$ cat src/rtl/tdm_pkg.sv
// tdm_pkg: shared types, defaults and helpers for the TDM demux
package tdm_pkg;
    typedef enum logic {HUNT, LOCKED} state_t;
    localparam int NSLOTS_DEF = 4;
    function automatic int slot_w(input int n);
        return $clog2(n);
    endfunction
endpackage

$ cat src/rtl/tdm_slot_counter.sv
// tdm_slot_counter: slot index counter with clear, load-to-1, enable and wrap
module tdm_slot_counter
    import tdm_pkg::*;
#(
    parameter int NSLOTS = NSLOTS_DEF,
    localparam int SLOT_W = slot_w(NSLOTS)
) (
    input  logic              clk,
    input  logic              rst_n,
    input  logic              en,
    input  logic              load1,
    input  logic              clr,
    output logic [SLOT_W-1:0] slot,
    output logic              last
);
    assign last = slot == SLOT_W'(NSLOTS - 1);
    always_ff @(posedge clk) begin
        if (!rst_n || clr) slot <= '0;
        else if (load1) slot <= SLOT_W'(1);
        else if (en) slot <= last ? '0 : slot + SLOT_W'(1);
    end
endmodule

$ cat src/rtl/tdm_demux_1_4.sv
// tdm_demux_1_4: rebuilds NSLOTS parallel channels from a framed TDM stream
module tdm_demux_1_4
    import tdm_pkg::*;
#(
    parameter int WIDTH = 1,
    parameter int NSLOTS = NSLOTS_DEF,
    localparam int SLOT_W = slot_w(NSLOTS)
) (
    input  logic                    clk,
    input  logic                    rst_n,
    input  logic [WIDTH-1:0]        din,
    input  logic                    din_valid,
    input  logic                    fsync,
    output logic [NSLOTS*WIDTH-1:0] dout,
    output logic                    frame_valid,
    output logic [SLOT_W-1:0]       slot,
    output logic                    locked,
    output logic                    sync_err
);
    state_t state, nstate;
    logic [NSLOTS-2:0][WIDTH-1:0] shadow;
    logic ld, en, clr, wr, fv_d, err_d, last;

    tdm_slot_counter #(.NSLOTS(NSLOTS)) u_cnt (
        .clk(clk), .rst_n(rst_n), .en(en), .load1(ld), .clr(clr), .slot(slot), .last(last)
    );

    assign locked = state == LOCKED;

    always_comb begin
        nstate = state;
        ld = 1'b0;
        en = 1'b0;
        clr = 1'b0;
        wr = 1'b0;
        fv_d = 1'b0;
        err_d = 1'b0;
        if (din_valid) begin
            if (state == HUNT) begin
                ld = fsync;
                nstate = fsync ? LOCKED : HUNT;
            end else if (fsync) begin
                ld = 1'b1;
                err_d = slot != '0;
            end else if (slot == '0) begin
                err_d = 1'b1;
                clr = 1'b1;
                nstate = HUNT;
            end else begin
                en = 1'b1;
                wr = !last;
                fv_d = last;
            end
        end
    end

    always_ff @(posedge clk) begin
        if (!rst_n) state <= HUNT;
        else state <= nstate;
    end

    // The final slot goes straight to dout, so shadow holds only slots 0..NSLOTS-2
    always_ff @(posedge clk) begin
        if (!rst_n) begin
            shadow <= '0;
            dout <= '0;
            frame_valid <= 1'b0;
            sync_err <= 1'b0;
        end else begin
            frame_valid <= fv_d;
            sync_err <= err_d;
            if (fv_d) dout <= {din, shadow};
            for (int k = 0; k < NSLOTS - 1; k++)
                if ((ld && k == 0) || (wr && slot == SLOT_W'(k))) shadow[k] <= din;
        end
    end
endmodule

$ cat config.mk
export PLATFORM = asap7
export DESIGN_NAME = tdm_demux_1_4
export DESIGN_NICKNAME = d
export VERILOG_FILES = /design/src/rtl/tdm_pkg.sv /design/src/rtl/tdm_slot_counter.sv /design/src/rtl/tdm_demux_1_4.sv
export SDC_FILE = /design/constraint.sdc
export NUM_CORES = 1
export LEC_CHECK = 0
export BUFFER_PORTS_ARGS = -buffer_cell BUFx2_ASAP7_75t_R
export CAP_MARGIN = 20
export CORE_MARGIN = 3
export CORE_UTILIZATION = 47
export CORNER = TC
export DETAILED_ROUTE_END_ITERATION = 12
export GPL_TIMING_DRIVEN = 0
export PLACE_DENSITY = 0.76
export SYNTH_ARGS = -nofsm -noshare
export SYNTH_HDL_FRONTEND = slang
export SYNTH_SLANG_ARGS = --single-unit
$ cat constraint.sdc
# times in ps, capacitances in fF
create_clock -name clk -period 200 [get_ports clk]
set_clock_uncertainty 5 [all_clocks]
set_input_delay 20 -clock clk [delete_from_list [all_inputs] [get_ports clk]]
set_output_delay 20 -clock clk [all_outputs]
set_load 0.5 [all_outputs]
Word-level counts from Yosys, hierarchy flattened. Cells that the tools add are included.

Memory bits (read-only): 0. Flip-flop bits (word level): 12. Latch bits: 0. Memories: 0. Bits in writable memories: 0.

Multiply operators: 0. $add $sub $neg: 1. Bitwise logic cells: 0. Muxes and demuxes: 25. Eq/ne operators: 3. Reduce and logical (&&, ||, !) cells: 12. Magnitude comparators: 0. Div/mod/pow operators: 0. Shifts and indexed selects: 0.

Operators with widths (count): $mux 1 (24); $eq 2x2->1 const B (2); $reduce_bool 2->1 (2); $logic_and 1x1->1 (3); $reduce_and 3->1 (1); $add 2x1->2 const B (1); $eq 2x1->1 const B (1); $logic_not 1->1 (2); $logic_not 2->1 (1); $logic_or 1x1->1 (2); $mux 2 (1); $reduce_or 2->1 (1).

Longest topological paths before layout. Gate-level depths: netlist (run 1).

Depth in word-level cells: 8. Depth in mapped cells: 4.

Hierarchy. A second synthesis (run 1) with hierarchy kept.

Cell total of the unflattened synthesis: 70. Area, all modules: 9.127 µm².

Modules (own cells, without submodules): tdm_demux_1_4 (sequential area each 2.916 µm², instances 1, cells an instance 57, area each 7.450 µm²); tdm_slot_counter (sequential area each 0.583 µm², instances 1, cells an instance 13, area each 1.677 µm²).

Worst setup path before layout (run 1). OpenSTA, ideal clock, no wires.

Kind: reg-to-reg. Start point: register u_cnt.slot[0]. End point: register dout[3]. Stages on the path, launching flop included: 4. Buffers on the path: 0. Setup slack: 2.3 ps. Arrival: 185.9 ps. Library setup time: 6.8 ps. Data required time: 188.2 ps. Path through: DFFHQNx1 -> OR2x6 -> OR5x1 -> OA211x2.

Word-level cells in the longest chain between the ends: 5. Elaborated cells on any way between the ends: 6.

RTL lines: from (decl) (RTL line tdm_slot_counter.sv:13) `output logic [SLOT_W-1:0] slot,`; from (signal assigned) (RTL line tdm_slot_counter.sv:20) `else if (en) slot <= last ? '0 : slot + SLOT_W'(1);`; $eq 2x2->1 or $logic_not 2->1 (tied branches) (RTL line tdm_slot_counter.sv:16, tdm_demux_1_4.sv:45); $mux 1 (*) (RTL line tdm_demux_1_4.sv:45) `end else if (slot == '0) begin`; $mux 1 (*) (RTL line tdm_demux_1_4.sv:42) `end else if (fsync) begin`; $mux 1 (*) (RTL line tdm_demux_1_4.sv:39) `if (state == HUNT) begin`; $mux 1 (*) (RTL line tdm_demux_1_4.sv:38) `if (din_valid) begin`; to (signal assigned) (RTL line tdm_demux_1_4.sv:72) `if (fv_d) dout <= {din, shadow};`; to (decl) (RTL line tdm_demux_1_4.sv:14) `output logic [NSLOTS*WIDTH-1:0] dout,`.

Every way passes the cells marked *; elsewhere a longest branch is shown, timed or not. A chain may end at the register's enable or synchronous reset.

Worst setup path in the final report (run 1).
Start point: register u_cnt.slot[0]. End point: register dout[2].

Same word-level chain as after synthesis.

==> results.sh, run 1 <==
export IMPL_critPathLaunchType="flip-flop"
export IMPL_cap_violations=0
export IMPL_r2r_start="u_cnt.slot[0]"
export IMPL_ys_async_sr_fraction=0
export IMPL_postSynthAreaPerCell_um2=0.128
export IMPL_dr_pass1_iters=4
export IMPL_hold_path_depth=3
export IMPL_cts_buffers=3
export IMPL_synth_top_area_cell="DFFHQNx1"
export IMPL_cts_root_buf="BUFx2"
export IMPL_grt_pass1_wl_um=259
export IMPL_dominantRegCellSynth="DFFHQNx1"
export IMPL_design_area_um2=10.9
export IMPL_pre_cts_ws_ps=-6.90
export IMPL_clkTransAtPathRegs_ps=24
export IMPL_synth_cells=68
export IMPL_slew_headroom=0.850
export IMPL_syn_nets=73
export IMPL_antenna_cells=0
export IMPL_crit_fanout=5
export IMPL_wl_m2_um=67
export IMPL_rows=15
export IMPL_min_to="sync_err"
export IMPL_fmaxAchievable_ghz=4.99
export IMPL_wl_m4_um=18
export IMPL_drtIter0Drc=18
export IMPL_die_height_um=10.3
export IMPL_rsz0062_at_grt="true"
export IMPL_status="finished with violations"
export IMPL_synth_top_area_frac=0.402
export IMPL_dp_cells=109
export IMPL_wl_per_cell_um=1.47
export IMPL_finalMaxSlewViolations=0
export IMPL_synthTopCellsByCount="INVx1 (14), DFFHQNx1 (12), OA211x2 (7), OR5x1 (5), AND2x2 (4)"
export IMPL_violations="negative setup slack"
export IMPL_drc=0
export IMPL_p_per_area_nw_per_um2=13000
export IMPL_gp_congestion=0.473
export IMPL_critPathArrivalTime_ps=232
export IMPL_syn_to_final_growth_pct=25.1
export IMPL_dieWidth_um=10.3
export IMPL_synthTopCellsByArea="DFFHQNx1 (40%), OA211x2 (9.4%), INVx1 (7.0%)"
export IMPL_ff2ff_path_depth=3
export IMPL_yosys_warnings=1
export IMPL_ys_types=22
export IMPL_numPortBuffers=11
export IMPL_critPathMaxStageDelay_ps=74
export IMPL_initial_utilization=0.504
export IMPL_tns_ps=-0.313
export IMPL_grt_max_degree=11
export IMPL_cts_tree="built"
export IMPL_synth_seq_cells=12
export IMPL_ir_drop_v=0.00399
export IMPL_worstHoldStart="din_valid"
export IMPL_final_cells=115
export IMPL_fin_crit_sh=1.00
export IMPL_drt_total_wl_um=169
export IMPL_cts_sinks=12
export IMPL_num_vias=653
export IMPL_syn_cell_area_um2=8.70
export IMPL_setup_worst_path_class="reg -> reg"
export IMPL_worstPathCellList="OR2x6 > OR5x1 > OA211x2"
export IMPL_end_kind="flip-flop"
export IMPL_m3_length_um=71
export IMPL_worst_pin_slew_ps=47.9
export IMPL_power_leakage_nw=9.90
export IMPL_seq_area_frac_synth=0.402
export IMPL_antenna_left=0
export IMPL_placed_cell_area_um2=10.4
export IMPL_dp_hpwl_um=136
export IMPL_grtUsageTotal=0.0190
export IMPL_vias_per_cell=5.68
export IMPL_dieArea_um2=106
export IMPL_core_area_um2=17.3
export IMPL_fin_crit_ps=200
export IMPL_cts_htree_levels=1
export IMPL_r2r_end="dout[2]"
export IMPL_overflow=0
export IMPL_drive_gt1_frac=0.459
export IMPL_grt_pass1_vias=580
export IMPL_clock_path_buffers=2
export IMPL_clk_latency_ps=41
export IMPL_finalSetupViolCount=2
export IMPL_worstPathRequired_ps=232
export IMPL_hp_class="in -> reg"
export IMPL_fin_ws_ps=-0.285
export IMPL_reg2reg_slack_ps=-0.3
export IMPL_fin_nets=91
export IMPL_final_hold_viol_count=0
export IMPL_critPathSlowestCell="DFFHQNx2"
export IMPL_yosysMostFrequentCell="INVx1"
export IMPL_io_pins=14
==> routing by layer <==
metal  vias to the layer above  global-route usage  part of all wire
M1                         268                   -                 -
M5                           0              0.0153             0.065
M2                         338              0.0367              0.40
M7                           -                   0                 0
M4                           8             0.00998              0.11
M6                           0                   0                 0
M3                          39              0.0319              0.42
==> final cells by class <==
| type | instances | area [um^2] |
|---|---|---|
| fillers | 97 | 6.39 |
| multi-input cells | 37 | 4.05 |
| flip-flops and latches | 12 | 3.51 |
| repair buffers | 13 | 0.962 |
| well taps | 30 | 0.875 |
| inverters | 14 | 0.612 |
| plain buffers | 5 | 0.539 |
| clock buffers | 4 | 0.335 |
==> cell families (layout without fill, tap and decap cells) <==
group,Yosys count,count (layout),synth area share
buffers and inverters,19,36,0.132
AOI/OAI and AO/OA,13,13,0.181
xor gates and xnor gates,1,1,0.0184
DFF,12,12,0.402
and+or+nand+nor,23,23,0.266
==> repair_timing <==
action / CTS / global route
setup buffers: 1 / 0
endpoints found under the setup margin: 5 / 2
hold buffers: 1 / 0
pin swaps: 1 / 5
gates cloned: 0 / 0
gates resized for setup: 1 / 0
hold endpoints to repair: 1 / 0
==> flip-flops by register name, summed over array words and instances (netlist names) <==
register and cells:
dout 4, frame_valid 1, locked 1, shadow 3, sync_err 1, u_cnt.slot 2
==> how the worst max path moves through the flow <==
stage | endpoint | depth (start not counted) | start | slack (ps)
2_1_floorplan | dout[3] | 3 | u_cnt.slot[0] | 2
3_3_place_gp | dout[3] | 3 | u_cnt.slot[0] | -5
3_5_place_dp | dout[3] | 3 | u_cnt.slot[0] | -7
4_1_cts | dout[3] | 3 | u_cnt.slot[0] | 0.06
5_1_grt | dout[2] | 3 | u_cnt.slot[0] | -1
6_report | dout[2] | 3 | u_cnt.slot[0] | -0.3
==> cell usage in the layout (no fill, tap or decap) <==
| cell type | count |
|---|---|
| OR3x1 | 2 |
| AND4x1 | 3 |
| OAI21x1 | 1 |
| INVx1 | 14 |
| OR2x6 | 1 |
| AO22x1 | 1 |
| OA21x2 | 1 |
| DFFHQNx2 | 1 |
| AND5x1 | 1 |
| NOR2x1 | 3 |
| BUFx4f | 1 |
| XNOR2x2 | 1 |
| OR5x1 | 5 |
| AND2x2 | 4 |
| OR2x2 | 1 |
| BUFx6f | 2 |
| BUFx3 | 3 |
| OA211x2 | 7 |
| OA221x2 | 1 |
| NAND2x1 | 2 |
| DFFHQNx1 | 11 |
| AO21x1 | 2 |
| AND3x1 | 1 |
| BUFx2 | 16 |
==> per-stage QoR <==
step	utilization	hold WS, ps	total power (W)
floorplan	-	34.4	0.0000913
global placement	0.601	36.0	0.0000948
detailed placement	0.601	36.4	0.0000950
CTS	0.630	6.89	0.000142
global route	0.630	6.55	0.000145
finish	0.630	7.80	0.000142
==> critical path: cells and delay by family (launching register included) <==
| family | cells | cell delay, ps |
|---|---|---|
| simple gates | 2 | 81 |
| flops | 1 | 74 |
| compound gates | 1 | 36 |
==> power by group <==
group          leakage [nW]  switching [W]  internal (W)
logic                  6.86     0.00000943    0.00000989
registers              2.70     0.00000137     0.0000725
clock network         0.341      0.0000240     0.0000245
total                  9.90      0.0000348      0.000107
(Power assumes the default switching activity.)
==> run 2, diff against run 1 <==
- BUFFER_PORTS_ARGS: -buffer_cell BUFx2_ASAP7_75t_R -> not set
- CORE_MARGIN: 3 -> not set
- CORE_UTILIZATION: 47 -> 40
- DONT_BUFFER_PORTS: not set -> 1
- PLACE_DENSITY: 0.76 -> 0.61
==> results.sh, run 2 (synthesis results as in run 1) <==
export IMPL_r2r_end="dout[0]"
export IMPL_worstPathCellList="OR2x6 > OR5x1 > OA211x2"
export IMPL_dieWidth_um=6.66
export IMPL_wl_m2_um=60
export IMPL_swShare=0.246
export IMPL_top_regs="dout x4, shadow x3, u_cnt.slot x2"
export IMPL_clkPwrFrac=0.346
export IMPL_worstPathRequired_ps=232
export IMPL_finish_utilization=0.524
export IMPL_pre_cts_ws_ps=-4.99
export IMPL_fin_crit_ps=200
export IMPL_ir_drop_v=0.00392
export IMPL_die_height_um=6.66
export IMPL_fin_nets=83
export IMPL_cap_violations=0
export IMPL_drive_gt1_frac=0.403
export IMPL_dp_hpwl_um=105
export IMPL_worst_pin_slew_ps=47.9
export IMPL_largest_register="dout"
export IMPL_grt_max_degree=11
export IMPL_fin_ws_ps=-0.446
export IMPL_m3_length_um=61
export IMPL_r2r_start="u_cnt.slot[0]"
export IMPL_overflow=0
export IMPL_fin_crit_sh=1.00
export IMPL_grtUsageTotal=0.0448
export IMPL_hold_ws_ps=1.37
export IMPL_reg2reg_slack_ps=-0.4
export IMPL_min_to="u_cnt.slot[1]"
export IMPL_ff2ff_path_depth=3
export IMPL_wl_m4_um=14
export IMPL_seq_power_share=0.521
export IMPL_drc=0
export IMPL_wl_per_cell_um=1.35
export IMPL_cts_sinks=12
export IMPL_startpoint="u_cnt.slot[0]"
export IMPL_end_kind="flip-flop"
export IMPL_dieArea_um2=44.4
export IMPL_rows=16
export IMPL_crit_fanout=5
export IMPL_internal_power_w=0.000107
export IMPL_p_per_area_nw_per_um2=13600
export IMPL_rsz0062_at_grt="false"
export IMPL_io_pins=14
export IMPL_critPathSlowestCell="DFFHQNx2"
export IMPL_clk_latency_ps=42
export IMPL_hp_class="in -> reg"
export IMPL_antenna_cells=0
export IMPL_cts_buffers=3
export IMPL_cts_root_buf="BUFx2"
export IMPL_initial_utilization=0.439
export IMPL_drtIter0Drc=14
export IMPL_layout_commonest_cell="INVx1"
export IMPL_final_hold_viol_count=0
export IMPL_numPortBuffers=0
export IMPL_violations="negative setup slack"
export IMPL_largest_reg_flops=4
export IMPL_clkTransAtPathRegs_ps=24
export IMPL_slew_headroom=0.850
export IMPL_p_switching_w=0.0000348
export IMPL_cts_htree_levels=1
export IMPL_critPathLaunchType="flip-flop"
export IMPL_setup_worst_path_class="reg -> reg"
export IMPL_critPathArrivalTime_ps=232
export IMPL_core_area_um2=19.8
export IMPL_finalMaxSlewViolations=0
export IMPL_gp_congestion=0.488
export IMPL_grt_pass1_wl_um=245
export IMPL_grt_pass1_vias=581
export IMPL_power_leakage_nw=8.92
export IMPL_drt_total_wl_um=147
export IMPL_mostFrequentLayoutCells="INVx1 (14), DFFHQNx1 (11), BUFx2 (7), OA211x2 (7), OR5x1 (5)"
export IMPL_syn_to_final_growth_pct=19.3
export IMPL_fmaxAchievable_ghz=4.99
export IMPL_worstHoldStart="rst_n"
export IMPL_nFillCells=102
export IMPL_clock_path_buffers=2
export IMPL_critPathMaxStageDelay_ps=72
export IMPL_num_vias=626
export IMPL_dr_pass1_iters=2
export IMPL_antenna_left=0
export IMPL_finalSetupViolCount=2
export IMPL_pwr_share_comb=0.133
export IMPL_status="finished with violations"
export IMPL_hold_path_depth=2
export IMPL_cts_tree="built"
export IMPL_vias_per_cell=5.74
-- run 2: cell types whose count changed in the layout (fill, tap and decap cells not counted) --
| cell | delta |
|---|---|
| BUFx3 | +1 |
| BUFx2 | -9 |
-- run 2: worst max path at each step --
| stage | cells past startpoint | endpoint | slack, ps |
|---|---|---|---|
| finish | 3 | dout[0] | -0.4 |
| global route | 3 | dout[0] | 0.5 |
| CTS | 3 | dout[0] | 3 |
| detailed placement | 3 | dout[0] | -5 |
| global placement | 3 | dout[0] | -5 |
| floorplan | 3 | dout[3] | 2 |
-- run 2: metrics by stage --
stage                     cells  cell area [um^2]  setup TNS [ps]  power [W]
after global routing        109              10.4               0   0.000145
after CTS                   109              10.4               0   0.000142
final                       109              10.4          -0.705   0.000142
after detailed placement    100              9.64           -21.2  0.0000927
after global placement      100              9.64           -23.4  0.0000927
after floorplan              68              8.70               0  0.0000913
-- run 2: worst max-delay path: cells and delay by family, from the launching register on --
kind,cells,cell delay [ps]
simple gates,2,80
flops,1,72
compound gates,1,37
-- run 2: metal layers --
metal  share of wire  vias to the layer above  global-route usage
M1                 -                      252                   -
M2              0.41                      325              0.0964
M3              0.41                       33              0.0758
M4             0.095                       16              0.0262
M5             0.075                        0              0.0249
M6                 0                        0                   0
M7                 0                        -                   0
-- run 2: power groups by stage --
| stage | sequential [W] | clock [W] | combinational (W) |
|---|---|---|---|
| floorplan | 0.0000768 | 0 | 0.0000144 |
| global placement | 0.0000770 | 0 | 0.0000157 |
| detailed placement | 0.0000770 | 0 | 0.0000157 |
| CTS | 0.0000737 | 0.0000492 | 0.0000187 |
| global route | 0.0000738 | 0.0000519 | 0.0000196 |
| finish | 0.0000738 | 0.0000490 | 0.0000188 |
-- run 2: timing repair --
item / 4_1_cts / 5_1_grt
resized for setup: 1 / 0
setup buffers: 2 / 0
setup endpoints to repair: 5 / 0
hold buffers: 3 / 0
endpoints found under the hold margin: 4 / 0
-- run 2: final cells by class --
cell class	count	area, um^2	share of cell area
Multi-Input combinational cell	37	4.05	0.390
Inverter	14	0.612	0.0590
Tap cell	32	0.933	0.0899
Timing Repair Buffer	5	0.394	0.0379
Buffer	5	0.539	0.0520
Clock buffer	4	0.335	0.0323
Sequential cell	12	3.51	0.338
==> run 3, diff against run 2 <==
- CORE_MARGIN: not set -> 1.5
==> results.sh, run 3 (synthesis results as in run 1) <==
export IMPL_status="finished, final reports clean"
export IMPL_gp_congestion=0.462
export IMPL_p_switching_w=0.0000320
export IMPL_finalMaxSlewViolations=0
export IMPL_slew_headroom=0.856
export IMPL_drt_total_wl_um=163
export IMPL_io_pins=14
export IMPL_grt_max_degree=11
export IMPL_drc=0
export IMPL_die_height_um=7.66
export IMPL_rsz0062_at_grt="false"
export IMPL_overflow=0
export IMPL_cts_htree_levels=1
export IMPL_drtIter0Drc=33
export IMPL_final_hold_viol_count=0
export IMPL_setup_worst_path_class="reg -> reg"
export IMPL_syn_to_final_growth_pct=17.9
export IMPL_cts_root_buf="BUFx2"
export IMPL_pwr_share_comb=0.145
export IMPL_fmaxAchievable_ghz=5.10
export IMPL_r2r_start="u_cnt.slot[0]"
export IMPL_worstPathRequired_ps=230
export IMPL_antenna_left=0
export IMPL_min_to="shadow[0]"
export IMPL_worstHoldStart="din"
export IMPL_dp_cells=100
export IMPL_cts_sinks=12
export IMPL_r2r_end="shadow[1]"
export IMPL_ir_drop_v=0.00391
export IMPL_vias_per_cell=5.69
export IMPL_internal_power_w=0.0000979
export IMPL_core_area_um2=20.1
export IMPL_dr_pass1_iters=2
export IMPL_grt_pass1_wl_um=255
export IMPL_dieWidth_um=7.66
export IMPL_swShare=0.246
export IMPL_nFillCells=110
export IMPL_fin_crit_ps=196
export IMPL_critPathArrivalTime_ps=226
export IMPL_fin_nets=83
export IMPL_final_cells=108
export IMPL_hold_path_depth=2
export IMPL_grtUsageTotal=0.0349
export IMPL_wl_per_cell_um=1.51
export IMPL_seq_power_share=0.569
export IMPL_worst_pin_slew_ps=45.9
export IMPL_num_vias=614
export IMPL_clock_path_buffers=2
export IMPL_initial_utilization=0.434
export IMPL_startpoint="u_cnt.slot[0]"
export IMPL_finalSetupViolCount=0
export IMPL_crit_fanout=5
export IMPL_rows=16
export IMPL_reg2reg_slack_ps=4
export IMPL_dp_hpwl_um=116
export IMPL_drive_gt1_frac=0.395
export IMPL_numPortBuffers=0
export IMPL_fin_crit_sh=0.980
export IMPL_clkTransAtPathRegs_ps=22
export IMPL_antenna_cells=0
export IMPL_largest_reg_flops=4
export IMPL_hp_class="in -> reg"
export IMPL_clkPwrFrac=0.286
export IMPL_grt_pass1_vias=586
export IMPL_end_kind="flip-flop"
export IMPL_dieArea_um2=58.7
export IMPL_ff2ff_path_depth=3
export IMPL_top_regs="dout x4, shadow x3, u_cnt.slot x2"
export IMPL_finish_utilization=0.512
export IMPL_tns_ps=0
export IMPL_cap_violations=0
export IMPL_largest_register="dout"
export IMPL_cts_buffers=3
export IMPL_clk_latency_ps=41
export IMPL_mostFrequentLayoutCells="INVx1 (14), DFFHQNx1 (11), BUFx2 (7), OA211x2 (7), OR5x1 (5)"
export IMPL_cts_tree="built"
export IMPL_p_per_area_nw_per_um2=12700
export IMPL_critPathLaunchType="flip-flop"
export IMPL_power_leakage_nw=8.78
export IMPL_layout_commonest_cell="INVx1"
-- run 3: final cells by class --
class / instances / area [um^2] / area share
multi-input cells: 37 / 4.05 / 0.395
well taps: 32 / 0.933 / 0.0909
plain buffers: 5 / 0.539 / 0.0526
clock buffers: 3 / 0.219 / 0.0213
inverters: 14 / 0.612 / 0.0597
repair buffers: 5 / 0.394 / 0.0384
flip-flops and latches: 12 / 3.51 / 0.342
-- run 3: power groups by stage --
stage	registers [W]	clock network [W]	logic, W
2_1_floorplan	0.0000768	0	0.0000144
6_report	0.0000739	0.0000372	0.0000188
3_5_place_dp	0.0000771	0	0.0000158
5_1_grt	0.0000740	0.0000394	0.0000197
4_1_cts	0.0000739	0.0000374	0.0000188
3_3_place_gp	0.0000770	0	0.0000157
-- run 3: worst max-delay path by stage --
stage	cells past startpoint	to
after floorplan	3	dout[3]
after global placement	3	dout[0]
after detailed placement	3	dout[2]
after CTS	3	dout[3]
after global routing	3	dout[3]
final	3	shadow[1]
-- run 3: worst max-delay path: stages, from the launching register on --
cell and delay [ps]:
DFFHQNx2 71, OR2x6 33, OR5x1 45, OA211x2 36
-- run 3: through the flow --
step | worst slack (ps) | instance area, um^2 | total power [W] | hold slack, ps
global placement | -5.49 | 9.64 | 0.0000927 | 35.1
CTS | 4.11 | 10.3 | 0.000130 | 5.01
detailed placement | -6.62 | 9.64 | 0.0000929 | 35.1
finish | 4.05 | 10.3 | 0.000130 | 4.84
global route | 0.0276 | 10.3 | 0.000133 | 3.09
floorplan | 2.32 | 8.70 | 0.0000913 | 34.4
-- run 3: routing by layer --
layer | track usage | routed length, um
M6 | 0 | 0
M5 | 0.00789 | 5
M4 | 0.0261 | 20
M3 | 0.0694 | 77
M2 | 0.0672 | 61
M7 | 0 | 0
-- run 3: timing repair --
item,4_1_cts,5_1_grt
setup endpoints to repair,5,1
pin swaps,0,1
resized for setup,1,0
endpoints found under the hold margin,4,0
hold buffers,3,0
setup buffers,2,0
